`src/rtl/bcd_score_counter.sv`:
```
// Synchronous N-digit BCD score counter with inc/dec, clear, clamped load, wrap/saturate and win decode.
// Optional leading-zero blanking output is built when BCD_SCORE_BLANK_EN is defined.
module bcd_score_counter #(
  parameter int                    DIGITS  = 2,
  parameter int                    WRAP    = 1,
  parameter logic [4*DIGITS-1:0]   WIN_BCD = 'h11
) (
  input  logic                  clk,
  input  logic                  reset,
  input  logic                  clr,
  input  logic                  load,
  input  logic [4*DIGITS-1:0]   load_val,
  input  logic                  inc,
  input  logic                  dec,
  output logic [4*DIGITS-1:0]   bcd,
  output logic                  carry,
  output logic                  borrow,
`ifdef BCD_SCORE_BLANK_EN
  output logic                  win,
  output logic [DIGITS-1:0]     blank
`else
  output logic                  win
`endif
);

  logic [4*DIGITS-1:0] inc_val;
  logic [4*DIGITS-1:0] dec_val;
  logic [4*DIGITS-1:0] load_clamped;
  logic [4*DIGITS-1:0] bcd_next;
  logic                inc_chain;
  logic                dec_chain;
  logic                all_nines;
  logic                all_zero;
  logic                carry_next;
  logic                borrow_next;
  logic                win_next;

  // Ripple the +1 through the digits; a chain still live past the top digit means all-9s.
  always_comb begin
    inc_val   = bcd;
    inc_chain = 1'b1;
    for (int k = 0; k < DIGITS; k++) begin
      if (inc_chain) begin
        if (bcd[4*k +: 4] == 4'd9) begin
          inc_val[4*k +: 4] = 4'd0;
        end else begin
          inc_val[4*k +: 4] = bcd[4*k +: 4] + 4'd1;
          inc_chain         = 1'b0;
        end
      end
    end
    all_nines = inc_chain;
  end

  always_comb begin
    dec_val   = bcd;
    dec_chain = 1'b1;
    for (int k = 0; k < DIGITS; k++) begin
      if (dec_chain) begin
        if (bcd[4*k +: 4] == 4'd0) begin
          dec_val[4*k +: 4] = 4'd9;
        end else begin
          dec_val[4*k +: 4] = bcd[4*k +: 4] - 4'd1;
          dec_chain         = 1'b0;
        end
      end
    end
    all_zero = dec_chain;
  end

  always_comb begin
    load_clamped = load_val;
    for (int k = 0; k < DIGITS; k++) begin
      if (load_val[4*k +: 4] > 4'd9) begin
        load_clamped[4*k +: 4] = 4'd9;
      end
    end
  end

  // clr beats load beats counting; inc and dec together cancel out.
  always_comb begin
    bcd_next    = bcd;
    carry_next  = 1'b0;
    borrow_next = 1'b0;
    if (clr) begin
      bcd_next = '0;
    end else if (load) begin
      bcd_next = load_clamped;
    end else if (inc && !dec) begin
      if (!all_nines) begin
        bcd_next = inc_val;
      end else if (WRAP != 0) begin
        bcd_next   = inc_val;
        carry_next = 1'b1;
      end
    end else if (dec && !inc) begin
      if (!all_zero) begin
        bcd_next = dec_val;
      end else if (WRAP != 0) begin
        bcd_next    = dec_val;
        borrow_next = 1'b1;
      end
    end
    win_next = (bcd_next == WIN_BCD);
  end

  always_ff @(posedge clk or negedge reset) begin
    if (!reset) begin
      bcd    <= '0;
      carry  <= 1'b0;
      borrow <= 1'b0;
      win    <= (WIN_BCD == '0);
    end else begin
      bcd    <= bcd_next;
      carry  <= carry_next;
      borrow <= borrow_next;
      win    <= win_next;
    end
  end

`ifdef BCD_SCORE_BLANK_EN
  logic [DIGITS-1:0] blank_next;
  logic              upper_zero;

  // A digit blanks only when it and everything above it are zero; digit 0 always shows.
  always_comb begin
    blank_next = '0;
    upper_zero = 1'b1;
    for (int k = DIGITS - 1; k >= 1; k--) begin
      upper_zero    = upper_zero && (bcd_next[4*k +: 4] == 4'd0);
      blank_next[k] = upper_zero;
    end
  end

  always_ff @(posedge clk or negedge reset) begin
    if (!reset) begin
      blank <= {{(DIGITS-1){1'b1}}, 1'b0};
    end else begin
      blank <= blank_next;
    end
  end
`endif

endmodule
```
`config.mk`:
```
export PLATFORM = ihp-sg13g2
export DESIGN_NAME = bcd_score_counter
export DESIGN_NICKNAME = d
export VERILOG_FILES = /design/src/rtl/bcd_score_counter.sv
export SDC_FILE = /design/constraint.sdc
export NUM_CORES = 1
export LEC_CHECK = 0
export CORE_UTILIZATION = 40
export DETAILED_ROUTE_END_ITERATION = 8
export DONT_BUFFER_PORTS = 1
export PLACE_DENSITY = 0.66
export SLEW_MARGIN = 20
export SYNTH_ARGS = -nofsm -noshare
export SYNTH_HDL_FRONTEND = slang
export SYNTH_SLANG_ARGS = --single-unit
```
`constraint.sdc`:
```
create_clock -name clk -period 1.5 [get_ports clk]
set_clock_uncertainty 0.15 [all_clocks]
set_input_delay 0.225 -clock clk [delete_from_list [all_inputs] [get_ports clk]]
set_output_delay 0.225 -clock clk [all_outputs]
set_load 0.05 [all_outputs]
```
**Word level (Yosys, flattened, before mapping)**

Index checks and enable logic that the tools add are counted.

- Flip-flop bits (word level): 11
- Bits of input ports: 14
- Output and inout port bits: 11
- Word-level logic and storage cells: 46

- Add/subtract/negate cells: 4
- $lt $le $gt $ge: 2
- Eq/ne operators: 3
- Muxes and demuxes: 27
- Reduce and logical (&&, ||, !) cells: 6

Operator list:

| kind | number |
|---|---|
| two-way mux 4 bit | 8 |
| two-way mux 8 bit | 4 |
| two-way mux 1 bit | 15 |
| adder 4 x 1 -> 4 bit (second input constant) | 2 |
| == test 4 bit (second input constant) | 2 |
| == test 8 x 5 -> 1 bit (second input constant) | 1 |
| > comparator 4 bit (second input constant) | 2 |
| zero test 4 bit | 2 |
| subtractor 4 x 1 -> 4 bit (second input constant) | 2 |
| logical AND 1 bit | 2 |
| zero test 1 bit | 2 |

**Logic depth before layout (Yosys ltp)**

- Word-level depth: 8
- Mapped depth: 7
- Mapped depth without buffers: 6

**Worst setup path after synthesis**

Ideal clock, no wire load.

- Path type: register to register
- From: register bcd[4]
- To: register win
- Setup time: 120 ps
- Arrival time: 1,233 ps
- Data required time: 1,230 ps
- Path slack: -3 ps
- Stages on the path, launching flop included: 7
- Period minus slack after synthesis: 1,503 ps
- Cells stage by stage: dfrbpq_1 -> or4_1 -> nor4_1 -> xnor2_1 -> a221oi_1 -> nor3_1 -> and4_1

- Longest elaborated chain between the ends: 8

Ends and longest elaborated chain:

| item | line | source |
|---|---|---|
| from (decl) | 15 | `output logic [4*DIGITS-1:0] bcd,` |
| from (signal assigned) | 114 | `bcd <= bcd_next;` |
| subtractor 4 x 1 -> 4 bit / zero test 4 bit (equally long branches) | 63, 60 |  |
| two-way mux 4 bit | 60 | `if (bcd[4*k +: 4] == 4'd0) begin` |
| two-way mux 4 bit | 59 | `if (dec_chain) begin` |
| two-way mux 8 bit | 96 | `end else if (dec && !inc) begin` |
| two-way mux 8 bit * | 89 | `end else if (inc && !dec) begin` |
| two-way mux 8 bit * | 87 | `end else if (load) begin` |
| two-way mux 8 bit * | 85 | `if (clr) begin` |
| == test 8 x 5 -> 1 bit * | 104 | `win_next = (bcd_next == WIN_BCD);` |
| named net win_next | 36 | `logic win_next;` |
| to (signal assigned) | 112 | `win <= (WIN_BCD == '0);` |
| to (signal assigned) | 117 | `win <= win_next;` |
| to (decl) | 22 | `output logic win` |

The timed path passes the listed nets; every way through them passes the cells marked *.

**Worst setup path in the final report**

- From: register bcd[5]
- To: register win

The elaborated chain is that of the path after synthesis.

==> results by group <==
Yosys
  – Mapped Nets: 144
  – Register area share after synthesis: 30.6%
  – Syn avg cell area: 13.5 um^2
  – Flops & latches, synth: 11
  – Synth warn: 1
  – Syn Inst Count: 130
  – Distinct cells, synth: 33
  – Synth top area share: 30.6%
  – Most frequent cell after synthesis: o21ai_1
  – Post-Syn Area: 0.00176 mm^2
  – Synth top area cells: dfrbpq_1, o21ai_1, nand2b_1
  – Synth top cells by count: o21ai_1, nor2_1, dfrbpq_1, nand2b_1
  – Post-synth top area cell: dfrbpq_1
  – Main synth FF type: dfrbpq_1

Floorplanning
  – Core ar.: 0.00423 mm^2
  – Chip width: 101 um
  – Core Rows: 17
  – Tap Count: 0
  – Ports: 25
  – Die height: 101 um
  – Initial core utilization: 41.6%
  – Die area: 0.0103 mm^2

Finish
  – Antenna cells: 0
  – Final Cell Area: 0.00200 mm^2
  – Final layout net count: 174
  – Area Overhead vs Synth: 13.5%
  – Filler cells: about 270
  – Sequential Area: about 550 um^2
  – Multi-input gate area: 0.00111 mm^2
  – Share of layout cells above drive strength 1: 12.6%

STA
  – Final hold viol count: 0
  – Minimum clock period: 1.41 ns
  – Final setup vio count: 0
  – Slew @ Worst Pin: around 0.30 ns
  – Slew Viols, Final: 0
  – Period utilization: 94.2%
  – Fmax: 0.708 GHz
  – Pins over their fanout limit: 0
  – Worst slew margin relative to its limit: between 80% and 90%
  – Setup ws final: around 0.087 ns

Global routing
  – Gr usage total: 5.69%
  – Largest net degree at the start of global routing: 12
  – Initial antenna violation count: 0
  – First-pass GRT wire length: 6600 um
  – Total gr overflow: 0
  – Vias in the first global route: 1044

CTS
  – Clock H-tree levels: 1
  – Clock-pin slew on the worst setup and hold paths: roughly 0.070 ns
  – Max Root-Sink Buffers: 2
  – Worst skew pair latency: 0.17 ns
  – CTS tree: built
  – Root buffer cell: buf_2
  – Sink Count: 11
  – Inserted Clock Buffers: 3

Hold path
  – Hold Crit Depth: 2
  – Hold Path Sink: bcd[4]$_DFF_PN0_
  – Worst Min Path Start: clr
  – Worst min-delay path category: input port to register

Worst setup path
  – Crit path capture type: register
  – Worst R2R End: win$_DFF_PN0_
  – Setup CP Type: register to register
  – Start point of the critical path: bcd[5]$_DFF_PN0_
  – CP Launch Type: register
  – Reg2reg setup slack: 0.09 ns
  – R2R cell count: 7
  – Worst Path Required: 1.41 ns
  – Worst Path Arrival: roughly 1.3 ns
  – Crit Path Max Fanout: 6
  – R2R Path Start: bcd[5]$_DFF_PN0_

Route
  – Post-route ant nets: 0
  – DRC errors left: 0
  – Via count: 1059
  – Initial DRC Count: between 90 and 100
  – Vias per cell: 6.66
  – Wire per inst: between 20 and 30 um
  – First-pass DRT Iterations: 4
  – Post-Route WL: 4120 um

Placement
  – Port-buffer cells: 0
  – Placed cell areas: 0.00183 mm^2
  – Gpl congestion: about 0.53
  – Post-DP HPWL: 3150 um
  – Dpl ws: 0.0792 ns

Run status
  – Status: complete, no violations

Job
  – Max-cap violations: 0

Pwr
  – Pwr dens: 363 mW/mm^2
  – Worst VDD drop: 2100 uV
  – Leakage: 144 nW
==> where the power goes <==
group / switching [mW] / internal, mW
clock: 0.0653 / 0.0421
combinational: 0.108 / 0.0755
sequential: 0.0169 / 0.417
==> registers in the layout, summed over array words and instances (netlist names) <==
signal	flops
carry	1
borrow	1
bcd	8
win	1
==> worst max-delay path, stage by stage (launching register included) <==
cell      delay (ns)
dfrbpq_1        0.20
buf_2           0.18
nand2b_1        0.11
nand4_1         0.12
a21oi_1         0.10
a221oi_1        0.14
nor3_1          0.12
and4_1          0.17
==> stage by stage <==
step,hold slack [ns],TNS (ns),power (mW),util [%],instances
floorplan,0.131,0,0.572,-,130
global placement,0.137,0,0.600,43.2,142
detailed placement,0.137,0,0.602,43.2,142
CTS,0.0102,0,0.715,45.1,149
global route,0.00138,-0.00917,0.760,47.3,159
finish,0.0162,0,0.724,47.3,159
==> worst max-delay path by stage <==
stage,cells after the start,endpoint,slack [ns]
after floorplan,7,win$_DFF_PN0_,0.02
after global placement,6,win$_DFF_PN0_,0.08
after detailed placement,6,win$_DFF_PN0_,0.08
after CTS,6,win$_DFF_PN0_,0.07
after global routing,7,win$_DFF_PN0_,-0.009
final,7,win$_DFF_PN0_,0.09
==> layout by cell type (no fill, tap or decap), types with 3 or more instances in the layout <==
cell	n
dfrbpq_1	7
dfrbpq_2	4
buf_1	25
nor3_1	6
nand3b_1	6
nand2_1	4
nand4_1	7
inv_1	6
buf_2	6
dlygate4sd3_1	3
nor2_1	13
nor2b_1	3
a22oi_1	3
a21oi_1	7
nand3_1	5
and3_1	3
nand2b_1	11
o21ai_1	14
xnor2_1	4
==> metal layers <==
layer / vias to the layer above / wire (um) / global-route usage, %
Metal5: - / 0 / 0
Metal4: 0 / 215 / 0
Metal3: 40 / 2060 / 9.39
Metal2: 488 / 1850 / 14.0
Metal1: 531 / - / -
==> final cells by class <==
class / count / share of cell area, %
flip-flops and latches: 11 / 27.3
clock inverters: 1 / 0.272
inverters: 5 / 1.36
repair buffers: 32 / 14.1
clock buffers: 3 / 1.36
multi-input cells: 107 / 55.6
==> logic make-up after synthesis <==
logic type | count (synthesis) | synth area share (%)
AND/OR/NAND/NOR | 73 | 41.5
XOR/XNOR | 5 | 4.12
buffers and inverters | 12 | 6.91
multiplexers | 1 | 1.03
AO/OA/AOI/OAI | 28 | 15.8
flip-flops | 11 | 30.6
==> repair_timing <==
item,4_1_cts,5_1_grt
endpoints found under the setup margin,0,1
gates resized for setup,0,5
setup buffers,0,10
hold buffers,3,0
endpoints found under the hold margin,9,0
No activity file was read; power rests on OpenSTA's default activity.
